==> config.mk <==
export PLATFORM = ihp-sg13g2
export DESIGN_NAME = serial_add_ctrl_flat
export DESIGN_NICKNAME = d
export VERILOG_FILES = /design/src/rtl/serial_add_ctrl_pkg.sv /design/src/rtl/serial_add_ctrl_if.sv /design/src/rtl/serial_add_ctrl_fa_cell.sv /design/src/rtl/serial_add_ctrl.sv /design/src/flat_wrapper.sv
export SDC_FILE = /design/constraint.sdc
export NUM_CORES = 1
export LEC_CHECK = 0
export BUFFER_PORTS_ARGS = -buffer_cell sg13g2_buf_2
export CAP_MARGIN = 20
export CORE_UTILIZATION = 50
export DETAILED_ROUTE_END_ITERATION = 12
export PLACE_DENSITY = 0.82
export SYNTH_ARGS = -nofsm -noshare
export SYNTH_HDL_FRONTEND = slang
export SYNTH_SLANG_ARGS = --single-unit
==> constraint.sdc <==
create_clock -name clk -period 1.25 [get_ports clk]
set_clock_uncertainty 0.15 [all_clocks]
set_input_delay 0.125 -clock clk [delete_from_list [all_inputs] [get_ports clk]]
set_output_delay 0.125 -clock clk [all_outputs]
set_load 0.03 [all_outputs]
==> src/rtl/serial_add_ctrl_pkg.sv <==
// Shared definitions for the bit-serial adder controller: state type and encodings.
package serial_add_pkg;

    typedef logic [1:0] state_t;

    localparam state_t IDLE = 2'b00;
    localparam state_t RUN  = 2'b01;
    localparam state_t DONE = 2'b10;

endpackage

==> src/rtl/serial_add_ctrl_if.sv <==
// Requester-side handshake and operand/result bus of the serial adder controller.
interface serial_add_ctrl_if #(
    parameter int WIDTH = 8
);

    logic             start;
    logic [WIDTH-1:0] op_a;
    logic [WIDTH-1:0] op_b;
    logic             cin;
    logic             busy;
    logic             done;
    logic [WIDTH-1:0] sum;
    logic             cout;

    modport master (
        output start, op_a, op_b, cin,
        input  busy, done, sum, cout
    );

    modport slave (
        input  start, op_a, op_b, cin,
        output busy, done, sum, cout
    );

endinterface

==> src/rtl/serial_add_ctrl_fa_cell.sv <==
// Single 1-bit full-adder cell; the only arithmetic in the serial adder.
module full_adder_cell (
    input  logic a,
    input  logic b,
    input  logic ci,
    output logic s,
    output logic co
);

    assign s  = a ^ b ^ ci;
    assign co = (a & b) | (a & ci) | (b & ci);

endmodule

==> src/rtl/serial_add_ctrl.sv <==
// Bit-serial adder controller: walks one full-adder cell over WIDTH cycles, LSB
// first, and presents a registered {cout,sum} with a one-cycle done pulse.
module serial_add_ctrl #(
    parameter int WIDTH = 8
) (
    input  logic              clk,
    input  logic              rst_n,
    serial_add_ctrl_if.slave  bus
);

    import serial_add_pkg::*;

    localparam int               CNT_W = $clog2(WIDTH);
    localparam logic [CNT_W-1:0] LAST  = CNT_W'(WIDTH - 1);

    state_t           state;
    logic [WIDTH-1:0] a_sr;
    logic [WIDTH-1:0] b_sr;
    logic [WIDTH-2:0] res_sr;
    logic             carry;
    logic [CNT_W-1:0] count;
    logic [WIDTH-1:0] sum_q;
    logic             cout_q;

    logic             cell_s;
    logic             cell_co;
    logic [WIDTH-1:0] res_next;

    full_adder_cell u_cell (
        .a  (a_sr[0]),
        .b  (b_sr[0]),
        .ci (carry),
        .s  (cell_s),
        .co (cell_co)
    );

    // res_sr keeps only the upper WIDTH-1 bits; the LSB would fall off before use.
    assign res_next = {cell_s, res_sr};

    assign bus.busy = (state == RUN);
    assign bus.done = (state == DONE);
    assign bus.sum  = sum_q;
    assign bus.cout = cout_q;

    always_ff @(posedge clk or negedge rst_n) begin
        if (!rst_n) begin
            state  <= IDLE;
            a_sr   <= '0;
            b_sr   <= '0;
            res_sr <= '0;
            carry  <= 1'b0;
            count  <= '0;
            sum_q  <= '0;
            cout_q <= 1'b0;
        end else begin
            case (state)
                IDLE: begin
                    if (bus.start) begin
                        a_sr  <= bus.op_a;
                        b_sr  <= bus.op_b;
                        carry <= bus.cin;
                        count <= '0;
                        state <= RUN;
                    end
                end
                RUN: begin
                    res_sr <= res_next[WIDTH-1:1];
                    a_sr   <= a_sr >> 1;
                    b_sr   <= b_sr >> 1;
                    carry  <= cell_co;
                    if (count == LAST) begin
                        sum_q  <= res_next;
                        cout_q <= cell_co;
                        state  <= DONE;
                    end else begin
                        count <= count + 1'b1;
                    end
                end
                DONE: begin
                    state <= IDLE;
                end
                default: begin
                    state <= IDLE;
                end
            endcase
        end
    end

endmodule

==> src/flat_wrapper.sv <==
// flat-port wrapper written by rule: the top's interface ports become plain ports
module serial_add_ctrl_flat import serial_add_pkg::*;
#(
    parameter int WIDTH = 8
)
  (clk, rst_n, bus_start, bus_op_a, bus_op_b, bus_cin, bus_busy, bus_done, bus_sum, bus_cout);
  serial_add_ctrl_if #(.WIDTH(WIDTH)) bus_i ();
  input  logic clk;
  input  logic rst_n;
  input wire logic [$bits(bus_i.start)-1:0] bus_start;
  input wire logic [$bits(bus_i.op_a)-1:0] bus_op_a;
  input wire logic [$bits(bus_i.op_b)-1:0] bus_op_b;
  input wire logic [$bits(bus_i.cin)-1:0] bus_cin;
  output wire logic [$bits(bus_i.busy)-1:0] bus_busy;
  output wire logic [$bits(bus_i.done)-1:0] bus_done;
  output wire logic [$bits(bus_i.sum)-1:0] bus_sum;
  output wire logic [$bits(bus_i.cout)-1:0] bus_cout;
  assign bus_i.start = bus_start;
  assign bus_i.op_a = bus_op_a;
  assign bus_i.op_b = bus_op_b;
  assign bus_i.cin = bus_cin;
  assign bus_busy = bus_i.busy;
  assign bus_done = bus_i.done;
  assign bus_sum = bus_i.sum;
  assign bus_cout = bus_i.cout;
  serial_add_ctrl #(.WIDTH(WIDTH)) u_core (.clk(clk), .rst_n(rst_n), .bus(bus_i));
endmodule
==> impl_metrics.yaml, run 1 <==
power_and_ir_drop:
  p_int_uw: 3415
  switching_share_pct: 26.86
  comb_power_share_pct: 31.0
  p_per_area_nw_per_um2: 1247
  max-vdd-ir-drop_mv: 6.692
  switchingPower_uw: 1254
  p_seq_share_pct: 57.7
  clkPwrFrac_pct: 11.4
  p_leak_uw: 0.1668
layout:
  syn_to_final_growth_pct: 17.61
  drive_gt1_share_pct: 21.76
  final_nets: 236
  layout_common_cells: "38 x dfrbpq_1, 35 x o21ai_1, 33 x buf_2"
  fillerInstances: 297
  finalInstanceArea_um2: 3745
  layout_commonest_cell: "dfrbpq_1"
  post-route-util_pct: 62.55
  diodes: 0
clock_network:
  cts.reportedPaths.clkPinSlew_ns: 0.04
  cts_buffer_depth: 2
  h-tree-depth: 3
  tritoncts: "built"
  cts.sinks: 38
  cts_root_buf: "buf_4"
  cts_made_buffers: 9
  cts_setup_buffers: 0
  clk_latency_ns: 0.22
routing:
  antenna_left: 0
  wire_per_inst_um: 23.79
  drt_iter0_drc: 98
  vias_per_cell: 6.199
  dr.pass1.iters: 4
  vias: 1339
  wl_um: 5139
  drc: 0
yosys:
  synth_seq_cells: 38
  synth_area_um2: 3184
  syn_nets: 181
  ys_types: 23
  synth.avg_cell_area_um2: 19.78
  yosys_warnings: 1
  ys_seq_area_share_pct: 58.47
  synthCells: 161
global_routing:
  grt_overflow: 0
  antenna_found_initial: 0
  grt_max_degree: 9
  grt_usage_pct: 5.865
  grt_pass1_wl_um: 8258
  grt_pass1_vias: 1334
setup_path:
  crit_path_start_kind: "flop"
  critPathRequiredTime_ns: 0.98
  cp.arrival_ns: 0.89
  critPathCaptureType: "output port"
  path_class: "reg -> out"
  cp_max_fo: 7
place:
  gp_congestion: 0.5108
  dp.final_hpwl_um: 3975
  postPlaceCellArea_um2: 3489
  io_buffers: 30
timing:
  min_period_ns: 1.164
  whs_ns: 0.03121
  drv_slew: 0
  drv_fanout: 0
  maxSlewHeadroom_pct: 90.34
  hold_viol_final: 0
  finalCritPeriodShare_pct: 93.11
  tns_ns: 0
  grt_setup_unrepaired: "no"
  worstMarginPinSlew_ns: 0.2423
  setup_violations: 0
  fmax_ghz: 0.8592
floorplan:
  start_util_pct: 53.18
  pin_count: 31
  coreArea_um2: 5988
  die_area_um2: 13180
  taps: 0
  die_w_um: 114.8
  die_y_um: 114.8
  placementRows: 20
outcome:
  outcome: "finished clean"
flow_run:
  timing.max_cap.violations: 0
min_path:
  hp-class: "in -> reg"
worst max-delay path, stage by stage, from the launching register on:
cell      delay [ns]
dfrbpq_1        0.24
buf_1           0.17
inv_1           0.07
nor2_1          0.06
buf_2           0.13
path summary, 6_finish.rpt:
| kind | from | endpoint | slack (ns) | cells past startpoint |
|---|---|---|---|---|
| worst min register to register | u_core.bus.cout$_DFFE_PN0P_ | u_core.bus.cout$_DFFE_PN0P_ | 0.15 | 2 |
| max in group asynchronous | rst_n | u_core.a_sr[1]$_DFFE_PN0P_ | 0.28 | 3 |
| worst max-delay path | u_core.state[1]$_DFFE_PN0P_ | bus_done | 0.09 | 4 |
| min in group asynchronous | rst_n | u_core.count[0]$_DFFE_PN0P_ | 0.36 | 2 |
| worst min-delay path | bus_op_b[2] | u_core.b_sr[2]$_DFFE_PN0P_ | 0.03 | 4 |
| worst max register to register | u_core.state[0]$_DFFE_PN0P_ | u_core.b_sr[4]$_DFFE_PN0P_ | 0.11 | 6 |
flip-flops by register name (all words and copies together) (netlist names):
register         cells
u_core.bus.sum       8
u_core.state         2
u_core.res_sr        7
u_core.count         3
u_core.bus.cout      1
u_core.a_sr          8
u_core.b_sr          8
u_core.carry         1
power by group through the flow:
stage	clock network, uW	registers, uW	logic, uW
final	530	2690	1450
after global routing	588	2750	1590
after CTS	543	2700	1450
after detailed placement	0	2720	1430
after global placement	0	2700	1390
after floorplan	0	2760	1020
cell families after synthesis:
kind of cell	synth area share (%)
compound gates	17.93
xor+xnor	0.9119
buf+inv	5.870
flops	58.47
mux	8.549
simple gates	8.264
metal layers:
layer | routed length (um) | track usage (%) | up-vias
Metal5 | 0 | 0 | -
Metal4 | 80 | 0 | 0
Metal3 | 2378 | 9.449 | 25
Metal2 | 2680 | 14.62 | 596
Metal1 | - | - | 718
per-stage QoR:
step                      setup WS [ns]  std cells  power [uW]
after floorplan                  0.1650        161        3777
after global placement           0.1722        198        4089
after detailed placement         0.1290        198        4157
after CTS                       0.06280        216        4700
after global routing          0.0001511        216        4926
final                           0.08607        216        4669
layout make-up:
class                           instances  area [um^2]  area share (%)
Sequential cell                        38         1862           49.71
Inverter                                6        45.36           1.211
Clock inverter                          2        10.89          0.2907
Clock buffer                            9        130.6           3.488
Timing Repair Buffer                   57        560.7           14.97
Multi-Input combinational cell        104         1136           30.33
cell usage after synthesis:
cell / number / area (um^2)
dfrbpq_1: 38 / 1862
o21ai_1: 35 / 317.5
a22oi_1: 16 / 173.6
mux2_1: 15 / 272.2
nor2b_1: 14 / 127.0
buf_1: 9 / 65.32
inv_1: 5 / 27.22
nand2_1: 4 / 29.03
a21o_1: 3 / 38.10
a21oi_1: 3 / 27.22
buf_4: 2 / 29.03
buf_8: 2 / 47.17
nand2b_1: 2 / 18.14
nor2_1: 2 / 14.52
or2_1: 2 / 18.14
xnor2_1: 2 / 29.03
a221oi_1: 1 / 14.52
inv_8: 1 / 18.14
nand2b_2: 1 / 14.52
nand3_1: 1 / 9.072
nand4_1: 1 / 10.89
nor2_2: 1 / 10.89
nor4_1: 1 / 10.89
what timing repair did:
| item | CTS | global route |
|---|---|---|
| hold endpoints to repair | 8 | 0 |
| gates resized for setup | 0 | 0 |
| hold buffers | 7 | 0 |
No activity file was read; power rests on OpenSTA's default activity.
==> inputs of run 2 (changes only) <==
--- a/config.mk
+++ b/config.mk
@@ -10,6 +10,7 @@
 export CORE_UTILIZATION = 50
 export DETAILED_ROUTE_END_ITERATION = 12
 export PLACE_DENSITY = 0.82
+export SETUP_SLACK_MARGIN = 0.2
 export SYNTH_ARGS = -nofsm -noshare
 export SYNTH_HDL_FRONTEND = slang
 export SYNTH_SLANG_ARGS = --single-unit
==> impl_metrics.yaml, run 2 (synthesized netlist as in run 1, its figures left out) <==
global_routing:
  grt_pass1_vias: 1425
  grt_max_degree: 9
  grt_pass1_wl_um: 9216
  grt_usage_pct: 6.569
  grt_overflow: 0
  antenna_found_initial: 0
setup_path:
  path_class: "reg -> reg"
  crit_path_start_kind: "flop"
  slowest_delay_ns: 0.23
  cp_max_fo: 6
  critPathCaptureType: "flop"
  cp.arrival_ns: 1.02
  critPathRequiredTime_ns: 1.21
  crit_chain: "nand2b_2 > or2_2 > inv_8 > mux2_1"
  worst_path_max_delay_cell: "or2_2"
routing:
  vias_per_cell: 6.260
  wl_um: 5808
  drc: 0
  antenna_left: 0
  dr.pass1.iters: 4
  wirelength_metal2_um: 3239
  vias: 1421
  dr_wl_metal4_um: 97
  highest_layer: "Metal4"
  wl_metal3_um: 2471
  wire_per_inst_um: 25.59
  drt_iter0_drc: 82
timing:
  finalCritPeriodShare_pct: 85.26
  maxSlewHeadroom_pct: 90.60
  whs_ns: 0.006141
  hold_viol_final: 0
  tns_ns: 0
  fmax_ghz: 0.9383
  setup_violations: 0
  min_period_ns: 1.066
  drv_slew: 0
  drv_fanout: 0
  grt_setup_unrepaired: "yes"
  worstMarginPinSlew_ns: 0.2357
outcome:
  outcome: "finished clean"
power_and_ir_drop:
  p_per_area_nw_per_um2: 1254
  p_leak_uw: 0.1582
  p_total_uw: 4907
  max-vdd-ir-drop_mv: 7.135
layout:
  layout_common_cells: "35 x o21ai_1, 35 x dfrbpq_1, 32 x buf_2"
  final_cells: 227
  drive_gt1_share_pct: 25.99
  diodes: 0
  fillerInstances: 289
  syn_to_final_growth_pct: 22.91
  final_nets: 247
clock_network:
  cts_root_buf: "buf_4"
  cts.reportedPaths.clkPinSlew_ns: 0.04
  cts.sinks: 38
  cts_made_buffers: 9
  cts_buffer_depth: 2
  h-tree-depth: 3
  clk_latency_ns: 0.23
  tritoncts: "built"
floorplan:
  taps: 0
  pin_count: 31
  start_util_pct: 53.18
  die_w_um: 114.8
  coreArea_um2: 5988
  placementRows: 20
  die_y_um: 114.8
  die_area_um2: 13180
flow_run:
  timing.max_cap.violations: 0
place:
  placed_cells: 198
  gp_congestion: 0.5275
  io_buffers: 30
  dp.final_hpwl_um: 4233
min_path:
  hp-class: "in -> reg"
==> run 2: worst paths after layout <==
path	slack [ns]	end	from	depth (start not counted)
setup / recovery	0.18	u_core.bus.sum[6]$_DFFE_PN0P_	u_core.state[1]$_DFFE_PN0P_	4
hold / removal	0.006	u_core.a_sr[4]$_DFFE_PN0P_	bus_op_a[4]	3
setup reg to reg	0.18	u_core.bus.sum[6]$_DFFE_PN0P_	u_core.state[1]$_DFFE_PN0P_	4
hold reg to reg	0.15	u_core.a_sr[2]$_DFFE_PN0P_	u_core.a_sr[2]$_DFFE_PN0P_	2
max in group asynchronous	0.24	u_core.a_sr[1]$_DFFE_PN0P_	rst_n	4
min in group asynchronous	0.37	u_core.b_sr[6]$_DFFE_PN0P_	rst_n	2
==> run 2: what timing repair did <==
item                                    in CTS  in global routing
setup buffers                                7                  5
endpoints found under the setup margin      21                 18
resized for setup                           13                 11
hold buffers                                 6                  0
hold endpoints to repair                     9                  0
pin swaps                                    2                  4
==> run 2: routing by layer <==
layer   GRT usage [%]  vias up
Metal5              0        -
Metal2          18.01      654
Metal1              -      737
Metal4              0        0
Metal3          9.336       30
==> run 2: cell type report <==
cell class / count / area [um^2] / share of cell area, %
Clock buffer: 9 / 130.6 / 3.338
Clock inverter: 2 / 10.89 / 0.2782
Inverter: 6 / 50.80 / 1.298
Multi-Input combinational cell: 104 / 1145 / 29.25
Sequential cell: 38 / 1867 / 47.71
Timing Repair Buffer: 68 / 709.4 / 18.13
==> run 2: report_power, final <==
part,total (uW),switching [uW],internal (uW)
clock network,532,264,268
logic,1670,831,840
registers,2700,250,2450
total,4910,1340,3560
==> run 2: metrics by stage <==
stage	area, um^2	utilization (%)	setup WS [ns]
2_1_floorplan	3193	-	0.1699
3_3_place_gp	3471	57.97	0.1932
3_5_place_dp	3471	57.97	0.1516
4_1_cts	3819	63.79	0.1980
5_1_grt	3914	65.36	0.1562
6_report	3914	65.36	0.1842
==> run 2: critical path, delay by kind of cell (launching register included) <==
family                 cells  cell delay [ns]
multiplexers               1             0.15
AND/OR/NAND/NOR            2             0.39
buffers and inverters      1             0.05
flip-flops                 1             0.21
==> inputs of run 3 (changes only) <==
--- a/config.mk
+++ b/config.mk
@@ -13,4 +13,5 @@
 export SETUP_SLACK_MARGIN = 0.2
 export SYNTH_ARGS = -nofsm -noshare
 export SYNTH_HDL_FRONTEND = slang
+export SYNTH_HIERARCHICAL = 1
 export SYNTH_SLANG_ARGS = --single-unit
==> constraint.sdc (replaced) <==
create_clock -name clk -period 1.25 [get_ports clk]
set_clock_uncertainty 0.15 [all_clocks]
set_input_delay 0.25 -clock clk [delete_from_list [all_inputs] [get_ports clk]]
set_output_delay 0.25 -clock clk [all_outputs]
set_load 0.03 [all_outputs]
==> impl_metrics.yaml, run 3 <==
routing:
  wl_um: 5637
  drc: 0
  dr.pass1.iters: 4
  dr_wl_metal4_um: 154
  wirelength_metal2_um: 3102
  wl_metal3_um: 2380
  antenna_left: 0
  wire_per_inst_um: 25.98
  drt_iter0_drc: 60
  vias_per_cell: 6.009
  vias: 1304
clock_network:
  cts_hold_buf: 0
  cts_made_buffers: 9
  tritoncts: "built"
  clk_latency_ns: 0.22
  h-tree-depth: 3
  cts.sinks: 38
  cts.reportedPaths.clkPinSlew_ns: 0.04
  cts_root_buf: "buf_4"
  cts_buffer_depth: 2
global_routing:
  grt_overflow: 0
  grt_usage_pct: 6.253
  grt_pass1_vias: 1434
  grt_max_degree: 9
  grt_pass1_wl_um: 9158
  antenna_found_initial: 0
yosys:
  synth.avg_cell_area_um2: 20.38
  yosysMostFrequentCell: "dfrbpq_1"
  ys.flop_type: "dfrbpq_1"
  yosys_warnings: 5
  synthTopCellsByArea: "dfrbpq_1 57%, mux2_1 9.0%, a21o_1 6.3%"
  ys_seq_area_share_pct: 57.45
  synth_area_um2: 3241
  ys_types: 21
  synth_seq_cells: 38
  synth_top_area_cell: "dfrbpq_1"
  synth_top_cell_area_share_pct: 57.45
  syn_nets: 179
  synth_common_cells: "38 x dfrbpq_1, 18 x nand2_1, 17 x a21oi_1"
  synthCells: 159
layout:
  layout_common_cells: "34 x buf_2, 34 x dfrbpq_1, 19 x buf_1"
  fillerInstances: 302
  diodes: 0
  syn_to_final_growth_pct: 17.75
  final_nets: 237
  drive_gt1_share_pct: 26.73
power_and_ir_drop:
  p_seq_share_pct: 55.8
  clkPwrFrac_pct: 11.5
  p_leak_uw: 0.1644
  comb_power_share_pct: 32.7
  p_int_uw: 3518
  switching_share_pct: 25.48
  p_per_area_nw_per_um2: 1237
  switchingPower_uw: 1203
  max-vdd-ir-drop_mv: 7.678
timing:
  drv_slew: 0
  layout_setup_ws_ns: 0.1403
  hold_viol_final: 0
  worstMarginPinSlew_ns: 0.2339
  finalCritPeriodShare_pct: 88.78
  grt_setup_unrepaired: "yes"
  drv_fanout: 0
  fmax_ghz: 0.9011
  min_period_ns: 1.110
  tns_ns: 0
  maxSlewHeadroom_pct: 90.67
  setup_violations: 0
min_path:
  hp-class: "in -> reg"
place:
  io_buffers: 30
  dp.final_hpwl_um: 4162
  gp_congestion: 0.5086
  post-place-ws_ns: 0.05349
floorplan:
  start_util_pct: 53.47
  die_area_um2: 13340
  taps: 0
  coreArea_um2: 6060
  placementRows: 20
  pin_count: 31
  die_y_um: 115.5
  die_w_um: 115.5
setup_path:
  critPathCaptureType: "output port"
  cp.arrival_ns: 0.71
  path_class: "reg -> out"
  cp_max_fo: 3
  critPathRequiredTime_ns: 0.85
  crit_path_start_kind: "flop"
flow_run:
  timing.max_cap.violations: 0
outcome:
  outcome: "finished clean"
==> run 3: cell count changes in the layout (fill, tap and decap cells not counted), moves of 3 or more <==
cell / previous run / this run
a21o_1: 3 / 16
a21oi_1: 3 / 17
a22oi_1: 16 / 2
buf_1: 22 / 19
dlygate4sd3_1: 6 / 0
nand2_1: 4 / 18
nand3b_1: 0 / 15
nor2_1: 1 / 5
nor2b_1: 13 / 2
o21ai_1: 35 / 5
==> run 3: layout make-up <==
cell class / instances / area (um^2) / share of cell area [%]
clock buffer: 9 / 130.6 / 3.424
inverter: 4 / 27.22 / 0.7133
timing repair buffer: 59 / 569.7 / 14.93
sequential: 38 / 1869 / 48.98
multi-input combinational: 105 / 1208 / 31.67
clock inverter: 2 / 10.89 / 0.2853
==> run 3: kinds of logic after synthesis <==
| logic type | Yosys count | synth area share, % |
|---|---|---|
| AO/OA/AOI/OAI | 40 | 13.10 |
| multiplexers | 16 | 8.959 |
| buffers and inverters | 16 | 5.487 |
| AND/OR/NAND/NOR | 47 | 14.11 |
| flip-flops | 38 | 57.45 |
| XOR/XNOR | 2 | 0.8959 |
==> run 3: power groups by stage <==
stage / sequential, uW / clock, uW / combinational, uW
final: 2630 / 544 / 1540
after global routing: 2680 / 606 / 1680
after CTS: 2620 / 556 / 1540
after detailed placement: 2640 / 0 / 1400
after global placement: 2620 / 0 / 1360
after floorplan: 2690 / 0 / 1010
==> run 3: worst paths after layout <==
check                                            start                            to  slack (ns)  cells after the start
setup / recovery           u_core/state[1]$_DFFE_PN0P_                      bus_done        0.14                      3
hold / removal                             bus_op_a[7]    u_core/a_sr[7]$_DFFE_PN0P_         0.1                      3
setup reg to reg           u_core/state[0]$_DFFE_PN0P_    u_core/b_sr[3]$_DFFE_PN0P_        0.20                      6
hold reg to reg             u_core/a_sr[6]$_DFFE_PN0P_    u_core/a_sr[6]$_DFFE_PN0P_        0.16                      1
max in group asynchronous                        rst_n  u_core/res_sr[3]$_DFFE_PN0P_        0.53                      2
min in group asynchronous                        rst_n   u_core/count[2]$_DFFE_PN0P_        0.11                      1
==> run 3: metrics by stage <==
| step | util [%] | instances | instance area, um^2 | hold WS [ns] | power [uW] |
|---|---|---|---|---|---|
| after floorplan | - | 159 | 3241 | 0.1295 | 3700 |
| after global placement | 58.38 | 200 | 3538 | 0.1477 | 3977 |
| after detailed placement | 58.50 | 201 | 3545 | 0.1527 | 4041 |
| after CTS | 62.78 | 217 | 3805 | 0.09088 | 4720 |
| after global routing | 62.96 | 217 | 3816 | 0.08958 | 4969 |
| final | 62.96 | 217 | 3816 | 0.09897 | 4721 |
==> run 3: routing by layer <==
metal	track usage, %	part of all wire [%]	up-vias
Metal5	0	0	-
Metal4	0.1050	2.7	0
Metal3	9.327	42	30
Metal2	16.53	55	580
Metal1	-	-	694
==> run 3: critical path: stages (launching register included) <==
cell,delay (ns)
dfrbpq_2,0.21
buf_8,0.07
nor2b_2,0.11
buf_8,0.09
==> run 3: timing repair <==
| action | CTS | global route |
|---|---|---|
| endpoints found under the setup margin | 24 | 26 |
| gates resized for setup | 17 | 5 |
| pin swaps | 1 | 1 |
| setup buffers | 5 | 0 |
